$ cat config.mk
export PLATFORM = ihp-sg13g2
export DESIGN_NAME = perf_monitor
export DESIGN_NICKNAME = d
export VERILOG_FILES = /design/src/rtl/perf_pkg.sv /design/src/rtl/sat_counter.sv /design/src/rtl/perf_monitor.sv
export SDC_FILE = /design/constraint.sdc
export NUM_CORES = 1
export LEC_CHECK = 0
export ABC_AREA = 1
export BUFFER_PORTS_ARGS = -buffer_cell sg13g2_buf_2
export CAP_MARGIN = 10
export CORE_ASPECT_RATIO = 1.25
export CORE_UTILIZATION = 30
export CTS_BUF_LIST = sg13g2_buf_16
export DETAILED_ROUTE_END_ITERATION = 8
export SLEW_MARGIN = 15
export SYNTH_ARGS = -nofsm -noshare
export SYNTH_HDL_FRONTEND = slang
export SYNTH_SLANG_ARGS = --single-unit
export TNS_END_PERCENT = 30
$ cat constraint.sdc
create_clock -name i_clk -period 3.3 [get_ports i_clk]
set_input_delay 0.33 -clock i_clk [delete_from_list [all_inputs] [get_ports i_clk]]
set_output_delay 0.33 -clock i_clk [all_outputs]
set_load 0.01 [all_outputs]
$ cat src/rtl/perf_pkg.sv
// Shared definitions for the retire-stream performance monitor:
// FSM state encoding and parameter defaults.
package perf_pkg;

  typedef enum logic [1:0] {
    ST_IDLE    = 2'd0,
    ST_RUN     = 2'd1,
    ST_HALT    = 2'd2,
    ST_TIMEOUT = 2'd3
  } state_e;

  localparam int CNT_W_DEF       = 32;
  localparam int WDOG_CYCLES_DEF = 1024;
  localparam int HALT_REPEAT_DEF = 4;

endpackage

$ cat src/rtl/sat_counter.sv
// Event counter that sticks at all-ones instead of wrapping.
// i_clr is a soft clear with the same effect as i_reset.
module sat_counter #(
  parameter int W = 32
) (
  input  logic         i_clk,
  input  logic         i_reset,
  input  logic         i_clr,
  input  logic         i_inc,
  output logic [W-1:0] o_cnt
);

  logic [W-1:0] r_cnt;

  always_ff @(posedge i_clk) begin
    if (i_reset || i_clr) begin
      r_cnt <= '0;
    end else if (i_inc && !(&r_cnt)) begin
      r_cnt <= r_cnt + 1'b1;
    end
  end

  assign o_cnt = r_cnt;

endmodule

$ cat src/rtl/perf_monitor.sv
// Retire-stream performance monitor with halt (repeated PC) and watchdog detection.
// Stall counter is built only when PERF_STALL_CNT_EN is defined.
//
//   state      | meaning
//   -----------+-----------------------------------------------------------
//   ST_IDLE    | waiting for the first retire; nothing counts
//   ST_RUN     | counting cycles/retires, watching for halt and timeout
//   ST_HALT    | HALT_REPEAT retires at one PC seen; counters frozen
//   ST_TIMEOUT | WDOG_CYCLES RUN cycles without a retire; counters frozen
module perf_monitor
  import perf_pkg::*;
#(
  parameter int CNT_W       = CNT_W_DEF,
  parameter int WDOG_CYCLES = WDOG_CYCLES_DEF,
  parameter int HALT_REPEAT = HALT_REPEAT_DEF
) (
  input  logic             i_clk,
  input  logic             i_reset,
  input  logic             i_clear,
  input  logic             i_insn_vld,
  input  logic             i_mispred,
  input  logic             i_ctrl,
  input  logic [31:0]      i_pc_debug,
  output logic [CNT_W-1:0] o_cycle_cnt,
  output logic [CNT_W-1:0] o_insn_cnt,
  output logic [CNT_W-1:0] o_ctrl_cnt,
  output logic [CNT_W-1:0] o_mispred_cnt,
  output logic [CNT_W-1:0] o_stall_cnt,
  output logic [1:0]       o_state,
  output logic             o_halted,
  output logic             o_timeout,
  output logic [31:0]      o_last_pc
);

  localparam int REP_W = $clog2(HALT_REPEAT + 1);
  localparam int WDG_W = $clog2(WDOG_CYCLES + 1);
  localparam logic [REP_W-1:0] REP_LIMIT = REP_W'(HALT_REPEAT);
  localparam logic [WDG_W-1:0] WDG_LOAD  = WDG_W'(WDOG_CYCLES - 1);

  state_e           r_state;
  state_e           w_state_nxt;
  logic [REP_W-1:0] r_repeat;
  logic [REP_W-1:0] w_repeat_nxt;
  logic [WDG_W-1:0] r_wdog;
  logic [31:0]      r_last_pc;
  logic             r_halted;
  logic             r_timeout;
  logic             w_active;
  logic             w_retire;
  logic             w_idle_cyc;
  logic             w_halt_hit;
  logic             w_wdog_hit;

  // The retire that wakes the monitor from IDLE is counted like a RUN cycle.
  assign w_active   = (r_state == ST_RUN) || ((r_state == ST_IDLE) && i_insn_vld);
  assign w_retire   = w_active && i_insn_vld;
  assign w_idle_cyc = (r_state == ST_RUN) && !i_insn_vld;

  assign w_repeat_nxt = ((r_repeat != '0) && (i_pc_debug == r_last_pc)) ?
                        r_repeat + 1'b1 : REP_W'(1);
  assign w_halt_hit   = w_retire && (w_repeat_nxt >= REP_LIMIT);
  // Watchdog is a down-counter reloaded on each retire; terminal count is zero.
  assign w_wdog_hit   = w_idle_cyc && (r_wdog == '0);

  always_comb begin
    w_state_nxt = r_state;
    case (r_state)
      ST_IDLE: begin
        if (i_insn_vld) w_state_nxt = w_halt_hit ? ST_HALT : ST_RUN;
      end
      ST_RUN: begin
        if (w_halt_hit)      w_state_nxt = ST_HALT;
        else if (w_wdog_hit) w_state_nxt = ST_TIMEOUT;
      end
      ST_HALT, ST_TIMEOUT: w_state_nxt = r_state;
    endcase
  end

  always_ff @(posedge i_clk) begin
    if (i_reset || i_clear) begin
      r_state   <= ST_IDLE;
      r_repeat  <= '0;
      r_wdog    <= WDG_LOAD;
      r_last_pc <= '0;
      r_halted  <= 1'b0;
      r_timeout <= 1'b0;
    end else begin
      r_state <= w_state_nxt;
      if (w_retire) begin
        r_repeat  <= w_repeat_nxt;
        r_last_pc <= i_pc_debug;
        r_wdog    <= WDG_LOAD;
      end else if (w_idle_cyc && (r_wdog != '0)) begin
        r_wdog <= r_wdog - 1'b1;
      end
      if (w_halt_hit)      r_halted  <= 1'b1;
      else if (w_wdog_hit) r_timeout <= 1'b1;
    end
  end

  sat_counter #(.W(CNT_W)) u_cycle_cnt (
    .i_clk(i_clk), .i_reset(i_reset), .i_clr(i_clear),
    .i_inc(w_active), .o_cnt(o_cycle_cnt)
  );

  sat_counter #(.W(CNT_W)) u_insn_cnt (
    .i_clk(i_clk), .i_reset(i_reset), .i_clr(i_clear),
    .i_inc(w_retire), .o_cnt(o_insn_cnt)
  );

  sat_counter #(.W(CNT_W)) u_ctrl_cnt (
    .i_clk(i_clk), .i_reset(i_reset), .i_clr(i_clear),
    .i_inc(w_retire && i_ctrl), .o_cnt(o_ctrl_cnt)
  );

  sat_counter #(.W(CNT_W)) u_mispred_cnt (
    .i_clk(i_clk), .i_reset(i_reset), .i_clr(i_clear),
    .i_inc(w_retire && i_mispred), .o_cnt(o_mispred_cnt)
  );

`ifdef PERF_STALL_CNT_EN
  sat_counter #(.W(CNT_W)) u_stall_cnt (
    .i_clk(i_clk), .i_reset(i_reset), .i_clr(i_clear),
    .i_inc(w_idle_cyc), .o_cnt(o_stall_cnt)
  );
`else
  assign o_stall_cnt = '0;
`endif

  assign o_state   = r_state;
  assign o_halted  = r_halted;
  assign o_timeout = r_timeout;
  assign o_last_pc = r_last_pc;

endmodule

== Word-level counts from Yosys, hierarchy flattened ==
Index checks and enable logic that the tools add are counted.

* Flip-flop bits (word level): 178
* Logic and storage cells: 63
* Output and inout port bits: 196

* Add/subtract/negate cells: 6
* Order comparisons: 1
* Bitwise logic cells: 2
* Reduce and logical (&&, ||, !) cells: 32
* Mux-type cells: 6
* Equal/unequal tests: 6

{| class="wikitable"
|+ Operators with widths
! cell !! count
|-
| $add A32 B1 Y32 const B || 4
|-
| $reduce_and A32 Y1 || 4
|-
| $eq A32 B32 Y1 || 1
|-
| $logic_and A1 B1 Y1 || 13
|-
| $logic_not A11 Y1 || 1
|-
| $reduce_bool A11 Y1 || 1
|-
| $sub A11 B1 Y11 const B || 1
|-
| $mux W2 || 4
|-
| $logic_not A1 Y1 || 5
|-
| $eq A2 B2 Y1 const B || 2
|-
| $pmux W2 S2 || 1
|-
| $reduce_or A2 Y1 || 2
|-
| $add A3 B1 Y3 const B || 1
|-
| $ge A3 B3 Y1 const B || 1
|-
| $mux W3 || 1
|-
| $ne A3 B3 Y1 const B || 1
|-
| $reduce_and A3 Y1 || 1
|-
| $reduce_bool A3 Y1 || 1
|-
| $eq A2 B1 Y1 const B || 1
|-
| $logic_not A2 Y1 || 1
|-
| $logic_or A1 B1 Y1 || 2
|-
| $ne A2 B2 Y1 const B || 1
|-
| $not A1 Y1 || 2
|-
| $reduce_and A2 Y1 || 1
|}

== Logic depth before layout (Yosys ltp) ==
Gate-level depths: netlist of run 1.

* Depth after elaboration: 8
* Depth in mapped cells: 22
* Mapped depth without buffers: 21

== Modules after synthesis ==
From an unflattened synthesis of run 1, not the netlist that was laid out.

* Cells, all modules: 1357
* Area total of the unflattened synthesis: 18862.5 µm²

{| class="wikitable"
|+ Modules (own cells, without submodules)
! module !! area an instance (µm²) !! cells an instance !! sequential area each (µm²) !! times used
|-
| sat_counter || 3474.6 || 254 || 1567.6 || 4
|-
| perf_monitor || 4964.2 || 341 || 2449.4 || 1
|}

== Worst setup path before layout of run 1 ==
Ideal clock, no wire load.

* Kind: register to register
* Start: register u_mispred_cnt.r_cnt[0], in the netlist u_mispred_cnt.o_cnt[0]
* End: register u_mispred_cnt.r_cnt[21], in the netlist u_mispred_cnt.o_cnt[21]
* Data arrival time: 2.187 ns
* Period minus slack after synthesis: 2.305 ns
* Data required time: 3.182 ns
* Slack: 0.995 ns
* Cell stages (with the launch flop): 18
* Path through: dfrbpq_1 > nand3_1 > nor3_2 > nand4_1 > nor3_2 > nand4_1 > nor3_2 > nand4_1 > nor3_2 > nand4_1 > nor3_2 > nand4_1 > buf_4 > nand2_2 > inv_4 > buf_16 > nor2_2 > nor2_1

* Cells in the longest elaborated chain, start to end: 3
* Elaborated cells between the ends (all ways): 4
* Classes of those cells: add/sub: 1; reduce/logical: 3

{| class="wikitable"
|+ RTL lines
! item !! RTL line !! RTL
|-
| from (decl) || sat_counter.sv:13 || <nowiki>logic [W-1:0] r_cnt;</nowiki>
|-
| from (signal assigned) || sat_counter.sv:19 || <nowiki>r_cnt <= r_cnt + 1'b1;</nowiki>
|-
| parallel branches: the longest is 3 deep, another holds $add A32 B1 Y32 || -- ||
|}

Parallel ways; which one is timed is not known.
A chain may end at the register's enable or synchronous reset.

== Final worst setup path of run 1 ==
* Start: register u_mispred_cnt.r_cnt[0], in the netlist u_mispred_cnt.o_cnt[0]
* End: register u_mispred_cnt.r_cnt[17], in the netlist u_mispred_cnt.o_cnt[17]

The elaborated chain is that of the path after synthesis.

==> flow_summary.yaml, run 1 <==
run_status:
  status: "complete, but fails checks"
  failed_checks: "fanout limit"
final_layout:
  num-nets-final: 1613
  area_delta_synth_final_pct: 32.2
  diodes: 0
  stdcell_count: 1587
  drive_gt1_frac: 0.183
routing:
  dr.pass1.iters: 4
  ant_nets: 0
  route.detailed.drc: 0
  routedWlPerCell_um: 22.4
  first_iter_violations: 443
  viasPerCell: 5.09
  wirelength_mm: 35.6
  vias: 8084
critical_path:
  path_cells: "nand3_1 -> nor3_2 -> nand4_1 -> nor3_2 -> nand4_1 -> nor3_2 -> nand4_1 -> nor3_2 -> nand4_1 -> nor3_2 -> nand4_1 -> buf_2 -> buf_1 -> buf_1 -> nand2b_1 -> nand2b_1 -> and2_1"
  worstPathMaxFanout: 8
  cp.depth: 17
  arrival_ns: 2.99
  path_delay_family: "simple AND/OR/NAND/NOR gates"
  critical-path-slowest-cell: "dfrbpq_1"
  crit_required_ns: 3.48
  start_kind: "flop"
  slowest_delay_ns: 0.24
  crit_path_end_kind: "flop"
  crit_buf_inv: 3
  reg2regPathDepth: 17
  worstSetupPathType: "reg2reg"
global_routing:
  antenna_found_initial: 0
  grt_max_degree: 17
  grt_overflow: 0
  grt_pass1_wl_mm: 55.0
  first_global_vias: 8331
  globalRouteTotalUtil: 0.0634
logic_synthesis:
  synth_warnings: 1
  yosysSeqAreaShare: 0.517
  syn_area_um2: 16900
  ys_ff_latch: 178
  avgSynthCellArea_um2: 15.0
  synthCells: 1125
  synth.distinct_cells: 32
clock_network:
  cts_tree: "done"
  cts_root_buf: "buf_16"
  htree_levels: 5
  cts_max_path_buffers: 3
  clock_latency_ns: 0.29
  cts-buffers-inserted: 49
  cts_repair_resize_count: 0
  clkTransAtPathRegs_ns: 0.02
  cts.sinks: 178
sta:
  final_min_period_over_clock_period: 0.851
  drv_fanout: 1
  drv_slew: 0
  final.setup_skew_ns: 0.0101
  hold_violations: 0
  setup-violations-final: 0
  fmax_ghz: 0.356
  min_period_ns: 2.81
  fin_tns_setup_ns: 0
  max_slew_margin: 0.862
  worst_pin_slew_ns: 0.346
  rsz0062_at_grt: "false"
floorplanning:
  dieArea_um2: 74100
  io-pin-count: 234
  taps: 0
  core_um2: 55200
  die_y_um: 300
  dieWidth_um: 247
  rows: 69
  start_util: 0.305
power_and_ir_drop:
  switching_share: 0.162
  p_sw_mw: 1.00
  p_leak_nw: 2170
  pwr-share-clk: 0.488
  vdd_drop_max_v: 0.00381
  p_per_area_nw_per_um2: 277
  comb_power_share: 0.033
  p_seq_frac: 0.479
  p_int_mw: 5.17
worst_hold_path:
  whs_path_depth: 3
  hp-class: "in2reg"
place:
  place_inst: 1522
  routabilityCongestion: 0.567
  numPortBuffers: 201
  place_hpwl_mm: 28.1
job:
  maxCapViolCount: 0
path summary, 6_finish.rpt:
check	start	end	slack [ns]
worst min-delay path	i_pc_debug[26]	o_last_pc[26]$_SDFFE_PP0P_	0.21
worst max register to register	u_mispred_cnt.o_cnt[0]$_SDFFE_PP0P_	u_mispred_cnt.o_cnt[17]$_SDFFE_PP0P_	0.49
worst max-delay path	u_mispred_cnt.o_cnt[0]$_SDFFE_PP0P_	u_mispred_cnt.o_cnt[17]$_SDFFE_PP0P_	0.49
worst min register to register	r_repeat[1]$_SDFFE_PP0P_	r_repeat[1]$_SDFFE_PP0P_	0.29
what timing repair did:
item / 4_1_cts / 5_1_grt
setup endpoints to repair: 0 / 10
hold buffers: 0 / 0
setup buffers: 0 / 2
power groups by stage:
stage / logic, mW / clock network, mW / registers [mW]
after detailed placement: 0.201 / 0 / 2.98
after global placement: 0.199 / 0 / 2.98
after global routing: 0.233 / 3.17 / 2.96
final: 0.204 / 3.02 / 2.96
after CTS: 0.202 / 3.07 / 2.96
after floorplan: 0.136 / 0 / 2.98
placed cells by master (no fill, tap or decap), types with 32 or more instances in the layout:
| cell type | instances |
|---|---|
| nand3_1 | 54 |
| nand2_1 | 110 |
| inv_1 | 160 |
| tielo | 32 |
| nor2_1 | 137 |
| buf_2 | 203 |
| buf_1 | 61 |
| nor3_1 | 59 |
| dfrbpq_1 | 178 |
| buf_16 | 49 |
| a21oi_1 | 113 |
| o21ai_1 | 66 |
| tiehi | 178 |
cell type report:
type	instances	area, µm²
tie	210	1520
inverter	148	816
clock inverter	14	76.2
sequential	178	8720
fill	3476	32900
clock buffer	49	2220
timing repair buffer	264	2280
multi-input combinational	724	6640
sequential cells by signal, indices dropped and copies added (netlist names):
register             cells
u_mispred_cnt.o_cnt     32
u_insn_cnt.o_cnt        32
o_timeout                1
r_repeat                 3
u_ctrl_cnt.o_cnt        32
o_state                  2
o_halted                 1
o_last_pc               32
u_cycle_cnt.o_cnt       32
r_wdog                  11
layer usage:
metal,track usage,vias up,part of all wire,wire length [µm]
Metal5,0,-,0,0
Metal4,0.00159,0,0.019,674
Metal3,0.0988,104,0.43,15500
Metal2,0.160,3530,0.55,19500
Metal1,-,4450,-,-
worst register-to-register path: cells and delay by family (launching register included):
family                 cells  stage delay, ns
buffers and inverters      3            0.41
flip-flops                 1            0.24
AND/OR/NAND/NOR           14            2.05
kinds of logic after synthesis:
family,Yosys count,share of synthesized area
other,2,0.000861
xor gates and xnor gates,53,0.0456
AOI/OAI and AO/OA,183,0.0996
DFF,178,0.517
and+or+nand+nor,488,0.249
buffers and inverters,221,0.0877
synthesized netlist by cell type, drive strengths merged:
| cell | instances | area, µm² |
|---|---|---|
| a21o | 2 | 25.4 |
| a21oi | 113 | 1030 |
| a221oi | 2 | 29.0 |
| and2 | 9 | 81.6 |
| and3 | 6 | 76.2 |
| buf | 73 | 662 |
| dfrbpq | 178 | 8720 |
| inv | 148 | 816 |
| nand2 | 116 | 864 |
| nand2b | 14 | 127 |
| nand3 | 54 | 490 |
| nand3b | 4 | 50.8 |
| nand4 | 17 | 185 |
| nor2 | 156 | 1200 |
| nor2b | 32 | 298 |
| nor3 | 69 | 699 |
| nor4 | 10 | 109 |
| o21ai | 66 | 599 |
| or4 | 1 | 14.5 |
| tiehi | 1 | 7.26 |
| tielo | 1 | 7.26 |
| xnor2 | 22 | 319 |
| xor2 | 31 | 450 |
per-stage QoR:
| stage | util | setup slack [ns] | power, mW | hold slack, ns | cell area (µm²) |
|---|---|---|---|---|---|
| after floorplan | - | 0.995 | 3.12 | 0.270 | 18400 |
| after global placement | 0.362 | 0.488 | 3.18 | 0.280 | 20000 |
| after detailed placement | 0.362 | 0.354 | 3.18 | 0.284 | 20000 |
| after CTS | 0.403 | 0.347 | 6.23 | 0.174 | 22300 |
| after global routing | 0.404 | 0.146 | 6.37 | 0.170 | 22300 |
| final | 0.404 | 0.492 | 6.18 | 0.214 | 22300 |
No activity file was read; power rests on OpenSTA's default activity.
==> inputs of run 2 (changes only) <==
PLACE_DENSITY_LB_ADDON = 0.15   (was not set)
TNS_END_PERCENT = not set   (was 30)
==> run 2 against run 1 <==
Flip-flop and latch count is the same. Final cell count is essentially flat. Register-to-register slack about the same. The run still ends with fanout limit unresolved. Combinational power about the same. Highest routed layer unchanged.
==> flow_summary.yaml, run 2 (synthesized netlist as in run 1, its figures left out) <==
clock_network:
  htree_levels: 5
  ctsHoldBuffers: 0
  clock_latency_ns: 0.29
  clkTransAtPathRegs_ns: 0.02
  cts_tree: "done"
  cts.sinks: 178
  cts_repair_resize_count: 0
  cts_root_buf: "buf_16"
  cts_setup_buffers: 0
  cts-buffers-inserted: 49
  cts_max_path_buffers: 3
sta:
  fmax_ghz: 0.358
  setup-violations-final: 0
  drv_slew: 0
  final.setup_skew_ns: 0.00531
  rsz0062_at_grt: "false"
  worst_pin_slew_ns: 0.433
  drv_fanout: 1
  hold_violations: 0
  min_period_ns: 2.80
  fin_tns_setup_ns: 0
  max_slew_margin: 0.827
  setup_slack_ns: 0.503
  final_min_period_over_clock_period: 0.848
run_status:
  failed_checks: "fanout limit"
  status: "complete, but fails checks"
job:
  maxCapViolCount: 0
power_and_ir_drop:
  p_seq_frac: 0.480
  p_int_mw: 5.17
  p_sw_mw: 0.993
  vdd_drop_max_v: 0.00366
  p_per_area_nw_per_um2: 277
  comb_power_share: 0.033
  power.total_mw: 6.17
  pwr-share-clk: 0.487
  switching_share: 0.161
  p_leak_nw: 2150
place:
  post-place-ws_ns: 0.382
  numPortBuffers: 201
  place_hpwl_mm: 28.8
  routabilityCongestion: 0.562
critical_path:
  arrival_ns: 2.96
  crit_required_ns: 3.46
  start_kind: "flop"
  worstSetupPathType: "reg2reg"
  worstPathMaxFanout: 8
  crit_path_end_kind: "flop"
worst_hold_path:
  hp-class: "in2reg"
routing:
  wirelength_mm: 36.1
  route.detailed.drc: 0
  dr.pass1.iters: 4
  ant_nets: 0
  routedWlPerCell_um: 22.8
  vias: 7957
  viasPerCell: 5.02
  first_iter_violations: 377
global_routing:
  grt_max_degree: 17
  grt_pass1_wl_mm: 55.7
  first_global_vias: 8309
  globalRouteTotalUtil: 0.0646
  grt_overflow: 0
  antenna_found_initial: 0
final_layout:
  drive_gt1_frac: 0.183
  final_common_cell: "buf_2"
  diodes: 0
  final_cell_mix: "buf_2, dfrbpq_1, tiehi"
  postLayoutCoreUtil: 0.403
  area_delta_synth_final_pct: 32.2
  num-nets-final: 1612
floorplanning:
  die_y_um: 300
  io-pin-count: 234
  taps: 0
  dieWidth_um: 247
  start_util: 0.305
  dieArea_um2: 74100
  core_um2: 55200
  rows: 69
## run 2: cell count changes in the layout (fill, tap and decap cells not counted)
| cell | change |
|---|---|
| buf_2 | -1 |
## run 2: path summary, 6_finish.rpt
check	cells after the start	start	slack [ns]	endpoint
hold / removal	3	i_pc_debug[8]	0.22	o_last_pc[8]$_SDFFE_PP0P_
setup / recovery	22	u_cycle_cnt.o_cnt[1]$_SDFFE_PP0P_	0.50	u_cycle_cnt.o_cnt[2]$_SDFFE_PP0P_
setup reg to reg	22	u_cycle_cnt.o_cnt[1]$_SDFFE_PP0P_	0.50	u_cycle_cnt.o_cnt[2]$_SDFFE_PP0P_
hold reg to reg	2	r_repeat[1]$_SDFFE_PP0P_	0.29	r_repeat[1]$_SDFFE_PP0P_
## run 2: critical path: stages, from the launching register on
cell      delay, ns
dfrbpq_1       0.21
nand3_1        0.19
nor2b_2        0.11
nand2_2        0.08
nor2_1         0.07
nand3_1        0.15
nor2_2         0.13
nand3_1        0.11
nor2_1         0.12
nand4_1        0.20
nor2b_2        0.09
nand4_1        0.10
buf_2          0.12
nor3_2         0.09
nand2_2        0.07
nor2_2         0.10
nand2b_1       0.09
nand2_2        0.04
buf_1          0.16
inv_1          0.13
buf_1          0.15
o21ai_1        0.11
a21oi_1        0.05
## run 2: per-layer routing
layer   vias up  global-route usage  wire length [µm]
Metal1     4444                   -                 -
Metal2     3439               0.155             19200
Metal5        -                   0                 0
Metal4        0             0.00106               413
Metal3       74               0.107             16500
## run 2: cell type report
cell class / count / area [µm²]
repair buffers: 263 / 2280
flip-flops and latches: 178 / 8720
clock buffers: 49 / 2220
multi-input cells: 724 / 6640
clock inverters: 14 / 76.2
fillers: 3543 / 32900
tie cells: 210 / 1520
inverters: 148 / 816
## run 2: power groups by stage
stage | Clock [mW] | Sequential [mW] | Combinational, mW
global placement | 0 | 2.98 | 0.201
global route | 3.17 | 2.96 | 0.232
finish | 3.01 | 2.96 | 0.203
CTS | 3.06 | 2.96 | 0.202
floorplan | 0 | 2.98 | 0.136
detailed placement | 0 | 2.98 | 0.201
## run 2: per-stage QoR
step | hold slack, ns | instance area (µm²) | std cells
5_1_grt | 0.180 | 22300 | 1586
3_3_place_gp | 0.282 | 20000 | 1520
2_1_floorplan | 0.270 | 18400 | 1333
6_report | 0.217 | 22300 | 1586
4_1_cts | 0.177 | 22300 | 1583
3_5_place_dp | 0.283 | 20000 | 1520
==> inputs of run 3 (changes only) <==
ABC_AREA = 0   (was 1)
clock period = 2.7 ns   (was 3.3 ns; I/O delays follow)
==> run 3 against run 2 <==
The flow still finishes with violations (fanout limit). First-iteration DRC count is 12% lower. Cell area grew 5.3%. Sequential share of layout area shrank 2.0 points. Setup slack improved by 0.29 ns. Clock skew shrank 0.0013 ns. Clock power up 22%. Sequential power grew 21%. Worst hold slack worse by 0.057 ns. Count of clock-buffer cells in the layout unchanged. Flip-flop and latch count unchanged. Power rose by 21%. Critical path type unchanged. Largest cell class unchanged.
==> flow_summary.yaml, run 3 <==
sta:
  drv_slew: 0
  drv_fanout: 1
  fin_hold_ws_ns: 0.159
  max_slew_margin: 0.782
  hold_violations: 0
  setup-violations-final: 0
  setup_slack_ns: 0.794
  fmax_ghz: 0.525
  min_period_ns: 1.91
  final_min_period_over_clock_period: 0.706
  fin_tns_setup_ns: 0
  worst_pin_slew_ns: 0.546
  rsz0062_at_grt: "false"
  final.setup_skew_ns: 0.00399
run_status:
  status: "complete, but fails checks"
  failed_checks: "fanout limit"
critical_path:
  r2r_start: "o_state[1]$_SDFFE_PP0P_"
  worstPathMaxFanout: 7
  cp_common_cell: "nor3_1"
  regToRegEndpoint: "u_insn_cnt.o_cnt[27]$_SDFFE_PP0P_"
  ff2ff_setup_slack_ns: 0.79
  reg2regPathDepth: 5
  worstSetupPathType: "reg2reg"
  arrival_ns: 2.08
  slowest_delay_ns: 0.56
  crit_required_ns: 2.87
  crit_path_end_kind: "flop"
  critical-path-slowest-cell: "nand4_1"
  path_cells: "nor2b_1 -> nand4_1 -> nor3_1 -> and4_1 -> nor3_1"
  start_kind: "flop"
clock_network:
  cts-buffers-inserted: 49
  cts_repair_resize_count: 0
  clkTransAtPathRegs_ns: 0.02
  cts_max_path_buffers: 3
  cts_tree: "done"
  htree_levels: 5
  ctsHoldBuffers: 0
  cts_root_buf: "buf_16"
  cts.sinks: 178
  clock_latency_ns: 0.30
  cts_setup_buffers: 0
routing:
  wl_metal3_mm: 18.8
  routedWlPerCell_um: 26.1
  dr.pass1.iters: 4
  wirelength_mm: 41.2
  route.detailed.drc: 0
  metal2_length_mm: 21.9
  viasPerCell: 5.62
  ant_nets: 0
  dr.max_layer_used: "Metal4"
  metal4_length_um: 468
  first_iter_violations: 333
  vias: 8864
logic_synthesis:
  synth_largest_area_cell: "dfrbpq_1"
  yosysMostFrequentCell: "dfrbpq_1"
  yosysTopAreaCellShare: 0.475
  synth_common_cells: "dfrbpq_1, nand2_1, a21oi_1, nor2_1, buf_1"
  synth_ff_type: "dfrbpq_1"
  avgSynthCellArea_um2: 15.8
  synthCells: 1158
  synth_warnings: 1
  synth.distinct_cells: 32
  syn_area_um2: 18300
  yosysSeqAreaShare: 0.475
  ys_ff_latch: 178
  synth_area_leaders: "dfrbpq_1, a21oi_1, nand2_1"
final_layout:
  multi_input_area_um2: 8430
  final_common_cell: "buf_2"
  post-route-cell-area_um2: 23500
  nFillCells: 3799
  area_delta_synth_final_pct: 27.9
  stdcell_count: 1577
  num-nets-final: 1603
  final_cell_mix: "buf_2, dfrbpq_1, tiehi"
  regArea_um2: 8720
  diodes: 0
  drive_gt1_frac: 0.173
worst_hold_path:
  min_to: "o_last_pc[10]$_SDFFE_PP0P_"
  whs_path_depth: 3
  hp-class: "in2reg"
  hold_start: "i_pc_debug[10]"
power_and_ir_drop:
  vdd_drop_max_v: 0.0133
  p_leak_nw: 2410
  p_per_area_nw_per_um2: 319
global_routing:
  grt_pass1_wl_mm: 63.3
  grt_max_degree: 17
  globalRouteTotalUtil: 0.0680
  antenna_found_initial: 0
  grt_overflow: 0
  first_global_vias: 9085
job:
  maxCapViolCount: 0
floorplanning:
  start_util: 0.305
  taps: 0
  dieArea_um2: 79800
  core_um2: 60100
  dieWidth_um: 256
  rows: 72
  die_y_um: 311
  io-pin-count: 234
place:
  post-place-ws_ns: 0.714
  dpl_cell_area_um2: 21200
  place_hpwl_mm: 31.8
  routabilityCongestion: 0.576
  place_inst: 1514
  numPortBuffers: 201
-- run 3: changes by cell type in the layout (fill, tap and decap cells not counted), sizes merged, moves of 18 or more --
| cell | delta |
|---|---|
| xor2 | -23 |
| inv | -115 |
| or3 | +46 |
| nor4 | +28 |
| nor3 | -18 |
| nor2b | -23 |
| nand4 | +35 |
| and2 | +42 |
| nor2 | -61 |
| mux2 | +39 |
-- run 3: power by group --
part	total [mW]	internal, mW	switching (mW)
logic	0.196	0.0602	0.136
registers	3.59	3.58	0.0137
clock network	3.68	2.64	1.04
total	7.47	6.28	1.19
-- run 3: final cells by class --
type,count,area share
Clock buffer,49,0.0947
Clock inverter,14,0.00325
Inverter,33,0.00766
Multi-Input combinational cell,826,0.359
Sequential cell,178,0.372
Tie cell,210,0.0650
Timing Repair Buffer,267,0.0984
-- run 3: kinds of logic (layout without fill, tap and decap cells) --
kind of cell,Yosys count,count (layout),share of synthesized area
other,2,210,0.000791
XOR/XNOR,45,45,0.0356
buffers and inverters,152,363,0.0645
flip-flops,178,178,0.475
multiplexers,39,39,0.0386
AND/OR/NAND/NOR,568,568,0.299
AO/OA/AOI/OAI,174,174,0.0863
-- run 3: worst max-delay path by stage --
stage,startpoint,to,slack (ns),cells past startpoint
floorplan,i_insn_vld,u_ctrl_cnt.o_cnt[27]$_SDFFE_PP0P_,1.26,8
global placement,i_insn_vld,u_mispred_cnt.o_cnt[20]$_SDFFE_PP0P_,0.80,6
detailed placement,i_insn_vld,u_insn_cnt.o_cnt[27]$_SDFFE_PP0P_,0.71,6
CTS,o_state[1]$_SDFFE_PP0P_,u_insn_cnt.o_cnt[27]$_SDFFE_PP0P_,0.81,5
global route,o_state[1]$_SDFFE_PP0P_,u_insn_cnt.o_cnt[30]$_SDFFE_PP0P_,0.55,5
finish,o_state[1]$_SDFFE_PP0P_,u_insn_cnt.o_cnt[27]$_SDFFE_PP0P_,0.79,5
-- run 3: routing by layer --
metal,GRT usage,vias up
Metal2,0.163,4010
Metal1,-,4766
Metal5,0,-
Metal4,0.000267,0
Metal3,0.113,88
-- run 3: metrics by stage --
| step | util | total power [mW] |
|---|---|---|
| after floorplan | - | 3.74 |
| after global placement | 0.352 | 3.81 |
| after detailed placement | 0.352 | 3.81 |
| after CTS | 0.390 | 7.54 |
| after global routing | 0.390 | 7.70 |
| final | 0.390 | 7.47 |
-- run 3: worst max-delay path: cells and delay by family, from the launching register on --
family,cells,cell delay (ns)
DFF,1,0.27
and+or+nand+nor,5,1.51
